===== config.mk =====
export PLATFORM = asap7
export DESIGN_NAME = cla_slice_sequencer
export DESIGN_NICKNAME = d
export VERILOG_FILES = /design/src/rtl/cla_slice_sequencer.sv
export SDC_FILE = /design/constraint.sdc
export NUM_CORES = 1
export LEC_CHECK = 0
export ABC_AREA = 1
export BUFFER_PORTS_ARGS = -buffer_cell BUFx2_ASAP7_75t_R
export CAP_MARGIN = 20
export CORE_MARGIN = 1
export CORE_UTILIZATION = 30
export CORNER = BC
export CTS_CLUSTER_SIZE = 12
export DETAILED_ROUTE_END_ITERATION = 6
export HOLD_SLACK_MARGIN = 15.0
export PLACE_DENSITY = 0.49
export SYNTH_ARGS = -nofsm -noshare
export SYNTH_HDL_FRONTEND = slang
export SYNTH_SLANG_ARGS = --single-unit

===== constraint.sdc =====
# times in ps, capacitances in fF
create_clock -name clock -period 200 [get_ports clock]
set_input_delay 10 -clock clock [delete_from_list [all_inputs] [get_ports clock]]
set_output_delay 10 -clock clock [all_outputs]
set_load 2 [all_outputs]

===== src/rtl/cla_slice_sequencer.sv =====
// Multi-cycle wide adder: time-multiplexes one external carry-lookahead slice
// over NUM_SLICES chunks, chaining the carry through a register.
module cla_slice_sequencer #(
  parameter  int SLICE_W    = 3,
  parameter  int NUM_SLICES = 4,
  localparam int W          = SLICE_W * NUM_SLICES
) (
  input  logic               clock,
  input  logic               reset,
  input  logic               io_in_valid,
  output logic               io_in_ready,
  input  logic [W-1:0]       io_in_a,
  input  logic [W-1:0]       io_in_b,
  input  logic               io_in_cin,
  output logic               io_out_valid,
  input  logic               io_out_ready,
  output logic [W-1:0]       io_out_sum,
  output logic               io_out_cout,
  output logic [SLICE_W-1:0] io_slice_a,
  output logic [SLICE_W-1:0] io_slice_b,
  output logic               io_slice_carry,
  input  logic [SLICE_W-1:0] io_slice_s,
  input  logic               io_slice_p,
  input  logic               io_slice_g
);

  localparam int IDX_W = (NUM_SLICES > 1) ? $clog2(NUM_SLICES) : 1;
  localparam logic [IDX_W-1:0] LAST_IDX = IDX_W'(NUM_SLICES - 1);

  typedef enum logic [1:0] {IDLE, RUN, DONE} state_e;

  state_e                                state_q, state_d;
  logic [IDX_W-1:0]                      idx_q, idx_d;
  logic [NUM_SLICES-1:0][SLICE_W-1:0]    a_q, a_d;
  logic [NUM_SLICES-1:0][SLICE_W-1:0]    b_q, b_d;
  logic [NUM_SLICES-1:0][SLICE_W-1:0]    sum_q, sum_d;
  logic                                  carry_q, carry_d;

  // NOTE: state registers use non-blocking assignments so every flop samples
  // the pre-edge values of the others, independent of statement order.
  always_ff @(posedge clock or posedge reset) begin
    if (reset) begin
      state_q <= IDLE;
      idx_q   <= '0;
      a_q     <= '0;
      b_q     <= '0;
      sum_q   <= '0;
      carry_q <= 1'b0;
    end else begin
      state_q <= state_d;
      idx_q   <= idx_d;
      a_q     <= a_d;
      b_q     <= b_d;
      sum_q   <= sum_d;
      carry_q <= carry_d;
    end
  end

  // NOTE: every signal written below gets a default first, so no path through
  // the case statement can leave one unassigned and infer a latch.
  always_comb begin
    state_d        = state_q;
    idx_d          = idx_q;
    a_d            = a_q;
    b_d            = b_q;
    sum_d          = sum_q;
    carry_d        = carry_q;
    io_in_ready    = 1'b0;
    io_out_valid   = 1'b0;
    io_out_sum     = '0;
    io_out_cout    = 1'b0;
    io_slice_a     = '0;
    io_slice_b     = '0;
    io_slice_carry = 1'b0;

    unique case (state_q)
      IDLE: begin
        // Reset gates ready directly so nothing is accepted while it is held.
        io_in_ready = ~reset;
        if (io_in_valid && io_in_ready) begin
          a_d     = io_in_a;
          b_d     = io_in_b;
          carry_d = io_in_cin;
          sum_d   = '0;
          idx_d   = '0;
          state_d = RUN;
        end
      end
      RUN: begin
        io_slice_a     = a_q[idx_q];
        io_slice_b     = b_q[idx_q];
        io_slice_carry = carry_q;
        sum_d[idx_q]   = io_slice_s;
        carry_d        = io_slice_g | (io_slice_p & carry_q);
        idx_d          = idx_q + 1'b1;
        if (idx_q == LAST_IDX) begin
          idx_d   = '0;
          state_d = DONE;
        end
      end
      DONE: begin
        io_out_valid = 1'b1;
        io_out_sum   = sum_q;
        io_out_cout  = carry_q;
        if (io_out_ready) state_d = IDLE;
      end
      default: state_d = IDLE;
    endcase
  end

endmodule


# Word-level counts from Yosys, hierarchy flattened
# Cells that the tools add are included.
# totals
ff_bits	41
input_bits	34
out_inout_bits	22
elab_cells	59
# op_classes
add_sub_neg	1
magnitude_cmp	2
n_eq_ne	6
muxes	25
n_bitwise	3
n_reduce_logical	7
# op_table
operator	count
$mux 12	2
$pmux 12 s2	1
$mux 3	5
$bmux 3 s2	2
$bwmux 12	1
$mux 2	5
$demux 3 s2	1
$ne 2x2->1 const B	3
$pmux 2 s3	1
$mux 1	5
$eq 2x2->1 const B	2
$pmux 2 s2	1
$reduce_and 2->1	2
$lt 2x3->1 const B	1
$reduce_and 3->1	1
$add 2x1->2 const B	1
$eq 2x1->1 const B	1
$ge 2x1->1 const B	1
$logic_and 1x1->1	2
$logic_not 2->1	1
$pmux 1 s2	1
$reduce_bool 2->1	1
$and 1x1->1	1
$not 1->1	1
$or 1x1->1	1

# Depth between registers and ports, before layout
# Gate-level depths: netlist (run 1).
# logic_depth
ltp_word	6
ltp_mapped	7
depth_no_buf	5

# Worst setup path before layout (run 1)
# No wires, ideal clock.
# synth_path
path_kind	reg-to-reg
start	register idx_q[0]
end	register sum_q[6] in the netlist's numbering
setup_ps	15.3
arrival_time_ps	140.9
required_time_ps	184.7
setup_slack_ps	43.8
path_stages_with_launch	6
n_path_buf	0
synth_period_minus_slack_ps	156.2
cell_sequence	DFFASRHQNx1 > INVx1 > NOR2x2 > NAND2x1 > NAND2x1 > OAI21x1
# synth_between
elab_chain_len	6
elab_cells_between_ends	7
classes_between	2 x order compare; 4 x mux; 1 x reduce/logical
# synth_lines
item	line	rtl
from (decl)	33	logic [IDX_W-1:0] idx_q, idx_d;
from (signal assigned)	51	idx_q <= idx_d;
$lt 2x3->1 (not written as such) or $ge 2x1->1 (tied branches)	93	sum_d[idx_q] = io_slice_s;
$logic_and 1x1->1 (not written as such)	93	
$mux 3 (not written as such)	93	
$demux 3 s2 (*)	93	
$bwmux 12 (*)	93	
$pmux 12 s2 (*)	76	unique case (state_q)
to (signal assigned)	54	sum_q <= sum_d;
to (decl)	36	logic [NUM_SLICES-1:0][SLICE_W-1:0] sum_q, sum_d;
# Every way passes the cells marked *; elsewhere a longest branch is shown, timed or not.
# A chain may end at the register's enable or synchronous reset.

# Worst setup path in the final report (run 1)
# layout_path
start	register state_q[1]
end	output port io_out_sum[5]
# layout_between
elab_chain_len	2
# layout_lines
item	line	rtl
from (decl)	32	state_e state_q, state_d;
from (signal assigned)	50	state_q <= state_d;
$eq 2x2->1	76	
$mux 12	76	
to (decl)	17	output logic [W-1:0] io_out_sum,
# No other way between the ends.

==> impl_metrics.env, run 1 <==
export IMPL_outcome="completed"
export IMPL_switching_share_pct=43.1
export IMPL_drt_pass1_iterations=4
export IMPL_fp_dieW_um=12.7
export IMPL_min_path_cells=7
export IMPL_dieArea_um2=161
export IMPL_fmax_ghz=5.17
export IMPL_cp_required_ps=190
export IMPL_synth_top_area_share_pct=45.4
export IMPL_synth_cells=242
export IMPL_avgSynthCellArea_um2=0.142
export IMPL_fin_worst_skew_ps=2.12
export IMPL_hold_viol=0
export IMPL_setup_viol=0
export IMPL_diodes=0
export IMPL_cp_max_fo=13
export IMPL_drt_wl_total_um=715
export IMPL_yosysUniqueCellTypes=20
export IMPL_drt_initial_drc_count=54
export IMPL_reg2reg_depth=8
export IMPL_grt_max_degree=42
export IMPL_vias=2783
export IMPL_groute_usage_overall_pct=5.70
export IMPL_min_delay_start="io_slice_g"
export IMPL_fillers=638
export IMPL_areaGrowthSynthToFinish_pct=51.4
export IMPL_criticalPathCategory="reg -> out"
export IMPL_vias_per_cell=5.10
export IMPL_grt_first_pass_wirelength_um=1210
export IMPL_cts_tree="done"
export IMPL_startpoint_type="register"
export IMPL_powerDensity_nw_per_um2=37200
export IMPL_arrival_ps=183
export IMPL_hold_class="in -> reg"
export IMPL_setup_tns_ps=0
export IMPL_synth_top_area_cell="DFFASRHQNx1"
export IMPL_io_buffer_count=55
export IMPL_root_buffer="BUFx4"
export IMPL_die_h_um=12.7
export IMPL_fin_nets=501
export IMPL_maxCapViolCount=0
export IMPL_htreeDepth=2
export IMPL_cts_reportedPaths_clkPinSlew_ps=19
export IMPL_pin_count=56
export IMPL_final_util_pct=46.3
export IMPL_grt_overflow_total=0
export IMPL_r2r_end="a_q[11]"
export IMPL_post_drt_wl_per_cell_um=1.31
export IMPL_regToRegSetupSlack_ps=8
export IMPL_whs_ps=14.3
export IMPL_comb_power_share_pct=56.2
export IMPL_tightestPinTransition_ps=96.5
export IMPL_finalNonFillerCells=546
export IMPL_cts_made_buffers=5
export IMPL_rsz0062_at_grt="yes"
export IMPL_drtAntennaViolNets=0
export IMPL_ys_seq_elements=41
export IMPL_seqPwrFrac_pct=34.2
export IMPL_rr_startpoint="state_q[1]"
export IMPL_endpoint_kind="output pin"
export IMPL_intPower_mw=1.10
export IMPL_finalCriticalPeriod_ps=193
export IMPL_post_place_cells=414
export IMPL_yosys_top_cells_area="DFFASRHQNx1 (45%), AOI21x1 (10%), NOR2x1 (7.1%)"
export IMPL_rows=39
export IMPL_place_gp_congestion=0.518
export IMPL_clockBufferDepth=2
export IMPL_yosysWarnings=1
export IMPL_finalCritPeriodShare_pct=96.7
export IMPL_cts_sinks=41
export IMPL_grt_pass1_vias=2742
export IMPL_p_leak_nw=25.9
export IMPL_ir_worst_vdd_v=0.00815
export IMPL_drc=0
export IMPL_dp_hpwl_um=516
export IMPL_switchingPower_uw=832
export IMPL_insertion_delay_ps=42
export IMPL_seq_area_frac_synth_pct=45.4
export IMPL_clkPwrFrac_pct=9.6
export IMPL_slew_violations=0
export IMPL_initial_core_util_pct=30.6
export IMPL_core_um2=112
export IMPL_relSlewSlack_pct=69.8
export IMPL_min_to="carry_q"
export IMPL_syn_area_um2=34.3
export IMPL_drive_gt1_share_pct=44.7
==> cells in the mapped netlist <==
cell type,number
BUFx3,2
BUFx2,4
BUFx12f,3
BUFx6f,3
AOI21x1,30
AND2x2,1
AO22x1,1
NAND2x1,27
DFFASRHQNx1,41
OAI21x1,14
NOR2x1,28
AND2x4,1
AO21x1,2
NAND2x2,1
INVx1,47
TIEHIx1,1
AOI22x1,12
NOR2x2,4
NAND3x1,3
AND3x1,17
==> cell families (layout without fill, tap and decap cells) <==
family / count (synthesis) / after routing / synth area share [%]
AND/OR/NAND/NOR: 82 / 82 / 22.6
flip-flops: 41 / 41 / 45.4
other: 1 / 41 / 0.128
AO/OA/AOI/OAI: 59 / 59 / 21.0
buffers and inverters: 59 / 245 / 10.9
==> per-layer routing <==
| metal | track usage, % | vias up | wire length [µm] |
|---|---|---|---|
| M5 | 1.37 | 0 | 20 |
| M1 | - | 1166 | - |
| M2 | 12.4 | 1500 | 300 |
| M3 | 11.8 | 89 | 352 |
| M6 | 0 | 0 | 0 |
| M4 | 2.11 | 28 | 42 |
| M7 | 0 | - | 0 |
==> registers in the layout, summed over array words and instances, names as in the netlist <==
name,count
a_q,12
state_q,2
b_q,12
idx_q,2
sum_q,12
carry_q,1
==> how the worst max path moves through the flow <==
| stage | slack (ps) | start | depth (start not counted) | to |
|---|---|---|---|---|
| after floorplan | 44 | idx_q[0] | 5 | sum_q[6] |
| after global placement | 36 | idx_q[0] | 5 | io_slice_b[1] |
| after detailed placement | 32 | idx_q[0] | 5 | sum_q[8] |
| after CTS | 1 | idx_q[1] | 5 | io_slice_a[0] |
| after global routing | -0.01 | state_q[1] | 5 | io_out_sum[5] |
| final | 7 | state_q[1] | 5 | io_out_sum[5] |
==> placed cells by master (no fill, tap or decap) <==
cell         instances
BUFx3               17
INVx3                1
NOR2x1              27
BUFx4                5
NAND2x2              2
BUFx6f               3
DFFASRHQNx1         41
AO22x1               1
NAND2x1             26
AND2x4               2
INVx1               45
NAND3x1              3
AO21x1               2
BUFx2              170
OAI21x1             14
AND3x1              17
INVx4                1
AOI22x1             12
INVx2                2
INVx5                1
TIEHIx1             41
AOI21x1             30
NOR2x2               5
==> power groups by stage <==
stage / combinational [mW] / clock, mW / sequential, mW
after detailed placement: 0.852 / 0 / 0.677
after CTS: 1.06 / 0.187 / 0.661
after global placement: 0.849 / 0 / 0.675
final: 1.09 / 0.185 / 0.660
after floorplan: 0.739 / 0 / 0.659
after global routing: 1.15 / 0.196 / 0.672
==> what timing repair did <==
action	4_1_cts	5_1_grt
setup buffers	5	4
endpoints found under the setup margin	6	18
hold endpoints to repair	81	55
resized for setup	3	2
pin swaps	0	2
hold buffers	104	11
==> critical path, cell delays in order, from the launching register on <==
cell and delay (ps):
DFFASRHQNx1 45, BUFx3 22, INVx1 13, BUFx3 22
AND3x1 21, BUFx2 15
==> final cells by class <==
type / instances / area, µm² / share of cell area (%)
tie cells: 41 / 1.79 / 3.46
repair buffers: 190 / 14.3 / 27.6
clock inverters: 3 / 0.262 / 0.506
multi-input cells: 141 / 15.1 / 29.1
inverters: 47 / 2.08 / 4.02
well taps: 78 / 2.27 / 4.38
flip-flops and latches: 41 / 15.5 / 30.0
clock buffers: 5 / 0.510 / 0.983
==> through the flow <==
stage	instance area, µm²	setup slack [ps]	power [mW]
after floorplan	36.0	43.8	1.40
after global placement	41.7	35.9	1.52
after detailed placement	41.7	31.9	1.53
after CTS	50.7	1.15	1.91
after global routing	51.9	-0.00970	2.02
final	51.9	6.69	1.93
(Power assumes the default switching activity.)
==> run 2: changes to the inputs <==
--- a/config.mk
+++ b/config.mk
@@ -5,7 +5,6 @@
 export SDC_FILE = /design/constraint.sdc
 export NUM_CORES = 1
 export LEC_CHECK = 0
-export ABC_AREA = 1
 export BUFFER_PORTS_ARGS = -buffer_cell BUFx2_ASAP7_75t_R
 export CAP_MARGIN = 20
 export CORE_MARGIN = 1
==> impl_metrics.env, run 2 <==
export IMPL_cp_max_fo=26
export IMPL_synth_top_area_share_pct=49.0
export IMPL_pin_count=56
export IMPL_root_buffer="BUFx2"
export IMPL_setup_tns_ps=0
export IMPL_final_util_pct=45.2
export IMPL_insertion_delay_ps=39
export IMPL_max_stage_delay_ps=48
export IMPL_m4_usage_pct=2.15
export IMPL_top_usage_layer="M2"
export IMPL_drtAntennaViolNets=0
export IMPL_rsz0062_at_grt="no"
export IMPL_place_ws_ps=31.8
export IMPL_dieArea_um2=151
export IMPL_slew_violations=0
export IMPL_grtUsagem3_pct=11.8
export IMPL_maxCapViolCount=0
export IMPL_finalCritPeriodShare_pct=98.1
export IMPL_fin_total_pwr_mw=1.71
export IMPL_dp_hpwl_um=473
export IMPL_yosys_top_cells_area="DFFASRHQNx1 (49%), OA21x2 (10%), NAND2x1 (7.2%)"
export IMPL_reg2reg_depth=7
export IMPL_setup_viol=0
export IMPL_finalCriticalPeriod_ps=196
export IMPL_ir_worst_vdd_v=0.00771
export IMPL_multiInputGateArea_um2=13.3
export IMPL_die_h_um=12.3
export IMPL_fin_nets=441
export IMPL_regToRegSetupSlack_ps=11
export IMPL_p_leak_nw=23.3
export IMPL_drive_gt1_share_pct=54.8
export IMPL_cts_made_buffers=5
export IMPL_syn_area_um2=31.7
export IMPL_initial_core_util_pct=31.0
export IMPL_synth_top_area_cell="DFFASRHQNx1"
export IMPL_cp_required_ps=190
export IMPL_rows=37
export IMPL_htreeDepth=2
export IMPL_cts_reportedPaths_clkPinSlew_ps=26
export IMPL_min_to="a_q[11]"
export IMPL_startpoint_type="register"
export IMPL_post_drt_wl_per_cell_um=1.44
export IMPL_grt_pass1_vias=2610
export IMPL_areaGrowthSynthToFinish_pct=46.0
export IMPL_grt_max_degree=42
export IMPL_tightestPinTransition_ps=96.7
export IMPL_m2_usage_pct=12.4
export IMPL_io_buffer_count=55
export IMPL_vias=2631
export IMPL_core_um2=102
export IMPL_layout_commonest_cell="BUFx2"
export IMPL_relSlewSlack_pct=69.8
export IMPL_top_regs="a_q x12, b_q x12, sum_q x12"
export IMPL_place_gp_congestion=0.510
export IMPL_min_delay_start="io_in_a[11]"
export IMPL_crit_chain="BUFx6f, NAND2x1, OA211x2, OA21x2, BUFx2"
export IMPL_ff_latch_area_um2=15.5
export IMPL_avgSynthCellArea_um2=0.143
export IMPL_outcome="completed"
export IMPL_powerDensity_nw_per_um2=36900
export IMPL_seq_area_frac_synth_pct=49.0
export IMPL_diodes=0
export IMPL_synth_cells=222
export IMPL_drt_pass1_iterations=2
export IMPL_cts_sinks=41
export IMPL_grt_overflow_total=0
export IMPL_min_path_cells=5
export IMPL_drt_initial_drc_count=52
export IMPL_fp_dieW_um=12.3
export IMPL_clockBufferDepth=2
export IMPL_groute_usage_overall_pct=5.80
export IMPL_hold_class="in -> reg"
export IMPL_fmax_ghz=5.10
export IMPL_rr_startpoint="state_q[1]"
export IMPL_vias_per_cell=5.47
export IMPL_drt_wl_total_um=692
export IMPL_r2r_end="a_q[0]"
export IMPL_crit_path_top_delay_cell="DFFASRHQNx1"
export IMPL_yosysUniqueCellTypes=22
export IMPL_grt_first_pass_wirelength_um=1130
export IMPL_synth_most_common_cell="DFFASRHQNx1"
export IMPL_fin_worst_skew_ps=3.33
export IMPL_yosysWarnings=1
export IMPL_ys_seq_elements=41
export IMPL_drc=0
export IMPL_final_cell_mix="BUFx2 (147), DFFASRHQNx1 (41), TIEHIx1 (41)"
export IMPL_criticalPathCategory="reg -> out"
export IMPL_synthArstFlopShare_pct=100
export IMPL_fillers=571
export IMPL_cts_tree="done"
export IMPL_synth_commonest_cells="DFFASRHQNx1 (41), OA21x2 (31), INVx1 (30)"
export IMPL_setup_slack_ps=3.85
export IMPL_endpoint_kind="output pin"
export IMPL_synthFlopType="DFFASRHQNx1"
export IMPL_hold_viol=0
export IMPL_arrival_ps=186
-- run 2: cell types whose count changed after synthesis, moves of 13 or more --
cell and delta:
AOI21x1 -28, NOR2x1 -23, INVx1 -17, OA21x2 +31, OR2x2 +13
-- run 2: power by group --
part	internal, mW	leakage, nW	switching (mW)
combinational	0.511	18.1	0.434
sequential	0.522	4.81	0.0818
clock	0.0627	0.413	0.0961
-- run 2: per-stage QoR --
step	area (µm²)	cells	hold WS, ps
final	46.3	481	16.7
after CTS	46.1	479	15.8
after global placement	39.0	385	17.3
after floorplan	33.5	262	5.30
after detailed placement	39.0	385	17.9
after global routing	46.3	481	15.0
-- run 2: cell families after synthesis --
logic type | share of synthesized area (%)
and+or+nand+nor | 19.7
AOI/OAI and AO/OA | 22.2
buffers and inverters | 9.05
DFF | 49.0
other | 0.138
-- run 2: area by class of cell --
type / instances / area share, %
Sequential cell: 41 / 33.5
Multi-Input combinational cell: 134 / 28.7
Timing Repair Buffer: 152 / 24.8
Tap cell: 74 / 4.66
Tie cell: 41 / 3.87
Inverter: 32 / 3.18
Clock buffer: 7 / 1.32
-- run 2: worst max-delay path: cells and delay by family (launching register included) --
kind	cells	cell delay [ps]
AOI/OAI and AO/OA	2	43
buffers and inverters	2	37
DFF	1	48
and+or+nand+nor	1	9
-- run 2: routing by layer --
metal	share of wire, %	vias to the layer above	wire length, µm
M2	40	1427	278
M1	-	1060	-
M5	3.9	0	27
M6	0	0	0
M3	48	112	330
M7	0	-	0
M4	7.9	32	55
-- run 2: timing repair --
item / CTS / global route
setup buffers: 3 / 0
gates resized for setup: 5 / 1
hold endpoints to repair: 80 / 2
hold buffers: 84 / 2
endpoints found under the setup margin: 13 / 7
-- run 2: how the worst max path moves through the flow --
stage / start / end / slack, ps
5_1_grt: idx_q[0] / io_slice_a[1] / 0.03
6_report: idx_q[0] / io_slice_a[0] / 4
3_3_place_gp: state_q[1] / b_q[10] / 32
3_5_place_dp: state_q[0] / b_q[9] / 32
2_1_floorplan: state_q[0] / a_q[0] / 41
4_1_cts: state_q[1] / io_out_sum[7] / 5
==> run 3: changes to the inputs <==
--- a/config.mk
+++ b/config.mk
@@ -14,6 +14,8 @@
 export DETAILED_ROUTE_END_ITERATION = 6
 export HOLD_SLACK_MARGIN = 15.0
 export PLACE_DENSITY = 0.49
+export REMOVE_ABC_BUFFERS = 1
+export SETUP_SLACK_MARGIN = 50.0
 export SYNTH_ARGS = -nofsm -noshare
 export SYNTH_HDL_FRONTEND = slang
 export SYNTH_SLANG_ARGS = --single-unit
==> impl_metrics.env, run 3 (synthesis results as in run 2) <==
export IMPL_drt_pass1_iterations=4
export IMPL_drt_wl_total_um=808
export IMPL_criticalPathCategory="reg -> out"
export IMPL_min_delay_start="io_in_valid"
export IMPL_tightestPinTransition_ps=83.8
export IMPL_htreeDepth=2
export IMPL_layout_commonest_cell="BUFx2"
export IMPL_cts_tree="done"
export IMPL_diodes=0
export IMPL_p_leak_nw=31.5
export IMPL_root_buffer="BUFx2"
export IMPL_endpoint_kind="output pin"
export IMPL_outcome="completed"
export IMPL_powerDensity_nw_per_um2=36900
export IMPL_cts_sinks=41
export IMPL_grt_pass1_vias=2775
export IMPL_min_to="carry_q"
export IMPL_crit_chain="BUFx6f, NAND2x1, OA211x2, OA21x2, BUFx3"
export IMPL_drt_initial_drc_count=47
export IMPL_fillers=574
export IMPL_pin_count=56
export IMPL_r2r_end="a_q[2]"
export IMPL_grt_max_degree=36
export IMPL_grt_first_pass_wirelength_um=1280
export IMPL_fin_nets=478
export IMPL_cts_reportedPaths_clkPinSlew_ps=28
export IMPL_groute_usage_overall_pct=6.62
export IMPL_hold_class="in -> reg"
export IMPL_drc=0
export IMPL_cp_required_ps=190
export IMPL_initial_core_util_pct=31.0
export IMPL_switching_share_pct=35.3
export IMPL_fmax_ghz=5.17
export IMPL_vias_per_cell=5.46
export IMPL_min_path_cells=5
export IMPL_finalCriticalPeriod_ps=193
export IMPL_finalCritPeriodShare_pct=96.7
export IMPL_crit_path_top_delay_cell="DFFASRHQNx1"
export IMPL_rows=37
export IMPL_insertion_delay_ps=39
export IMPL_top_regs="a_q x12, b_q x12, sum_q x12"
export IMPL_drtAntennaViolNets=0
export IMPL_drive_gt1_share_pct=63.6
export IMPL_post_drt_wl_per_cell_um=1.56
export IMPL_arrival_ps=183
export IMPL_setup_viol=0
export IMPL_maxCapViolCount=0
export IMPL_clockBufferDepth=2
export IMPL_final_cell_mix="BUFx2 (133), DFFASRHQNx1 (41), TIEHIx1 (41)"
export IMPL_rsz0062_at_grt="yes"
export IMPL_place_gp_congestion=0.510
export IMPL_regToRegSetupSlack_ps=21
export IMPL_grt_overflow_total=0
export IMPL_setup_slack_ps=6.61
export IMPL_hold_viol=0
export IMPL_startpoint_type="register"
export IMPL_dp_hpwl_um=491
export IMPL_reg2reg_depth=8
export IMPL_ir_worst_vdd_v=0.00966
export IMPL_relSlewSlack_pct=73.8
export IMPL_die_h_um=12.3
export IMPL_dieArea_um2=151
export IMPL_switchingPower_uw=684
export IMPL_cts_made_buffers=5
export IMPL_seqPwrFrac_pct=31.6
export IMPL_vias=2833
export IMPL_cp_max_fo=12
export IMPL_core_um2=102
export IMPL_fp_dieW_um=12.3
export IMPL_clkPwrFrac_pct=8.7
export IMPL_rr_startpoint="state_q[0]"
export IMPL_io_buffer_count=55
export IMPL_final_util_pct=51.2
export IMPL_max_stage_delay_ps=55
export IMPL_fin_worst_skew_ps=3.60
export IMPL_place_ws_ps=38.3
export IMPL_areaGrowthSynthToFinish_pct=65.3
export IMPL_comb_power_share_pct=59.7
export IMPL_slew_violations=0
export IMPL_intPower_mw=1.25
## run 3: cell count changes in the layout (fill, tap and decap cells not counted), sizes merged
cell / delta
BUF: +37
INV: +1
## run 3: power groups by stage
stage	clock network, mW	logic, mW	registers [mW]
after detailed placement	0	0.822	0.619
after floorplan	0	0.602	0.664
final	0.168	1.16	0.612
after global routing	0.179	1.21	0.621
after global placement	0	0.820	0.619
after CTS	0.172	1.06	0.611
## run 3: worst max path at each step
| stage | slack (ps) | start | to | depth (start not counted) |
|---|---|---|---|---|
| CTS | 4 | idx_q[0] | io_slice_b[0] | 5 |
| global route | -1 | idx_q[0] | io_slice_a[0] | 5 |
| global placement | 38 | idx_q[1] | sum_q[10] | 5 |
| finish | 7 | idx_q[0] | io_slice_b[0] | 5 |
| floorplan | -48 | state_q[0] | a_q[10] | 4 |
| detailed placement | 38 | state_q[0] | b_q[10] | 5 |
## run 3: cell type report
type / instances / area [µm²] / share of cell area [%]
timing repair buffer: 189 / 16.5 / 31.5
sequential: 41 / 15.5 / 29.6
multi-input combinational: 134 / 14.2 / 27.2
tap: 74 / 2.16 / 4.11
tie: 41 / 1.79 / 3.42
inverter: 32 / 1.49 / 2.83
clock buffer: 7 / 0.612 / 1.17
clock inverter: 1 / 0.0729 / 0.139
## run 3: worst max-delay path: cells and delay by family, from the launching register on
kind	cells	cell delay, ps
AO/OA/AOI/OAI	2	44
buffers and inverters	2	35
flip-flops	1	55
AND/OR/NAND/NOR	1	7
## run 3: per-stage QoR
stage / instances / setup TNS (ps) / total power [mW] / hold slack, ps / instance area (µm²)
finish: 519 / 0 / 1.94 / 15.9 / 52.5
floorplan: 248 / -1403 / 1.27 / 5.30 / 32.0
global placement: 388 / 0 / 1.44 / 19.6 / 39.2
CTS: 506 / 0 / 1.84 / 15.1 / 50.5
global route: 519 / -1.89 / 2.01 / 15.1 / 52.5
detailed placement: 388 / 0 / 1.44 / 19.7 / 39.2
## run 3: layer usage
layer  part of all wire, %  vias up  routed length (µm)  GRT usage (%)
M7                       0        -                   0              0
M6                       0        0                   0              0
M5                     3.0        0                  24           1.79
M4                     8.0       31                  65           2.47
M3                      50      121                 401           14.3
M2                      39     1546                 317           13.6
M1                       -     1135                   -              -
## run 3: what timing repair did
item                                    in CTS  in global routing
setup buffers                               17                  5
hold buffers                                87                  7
cloned                                       6                  1
hold endpoints to repair                    46                  7
gates resized for setup                     69                 31
pin swaps                                   15                 17
endpoints found under the setup margin      62                 63
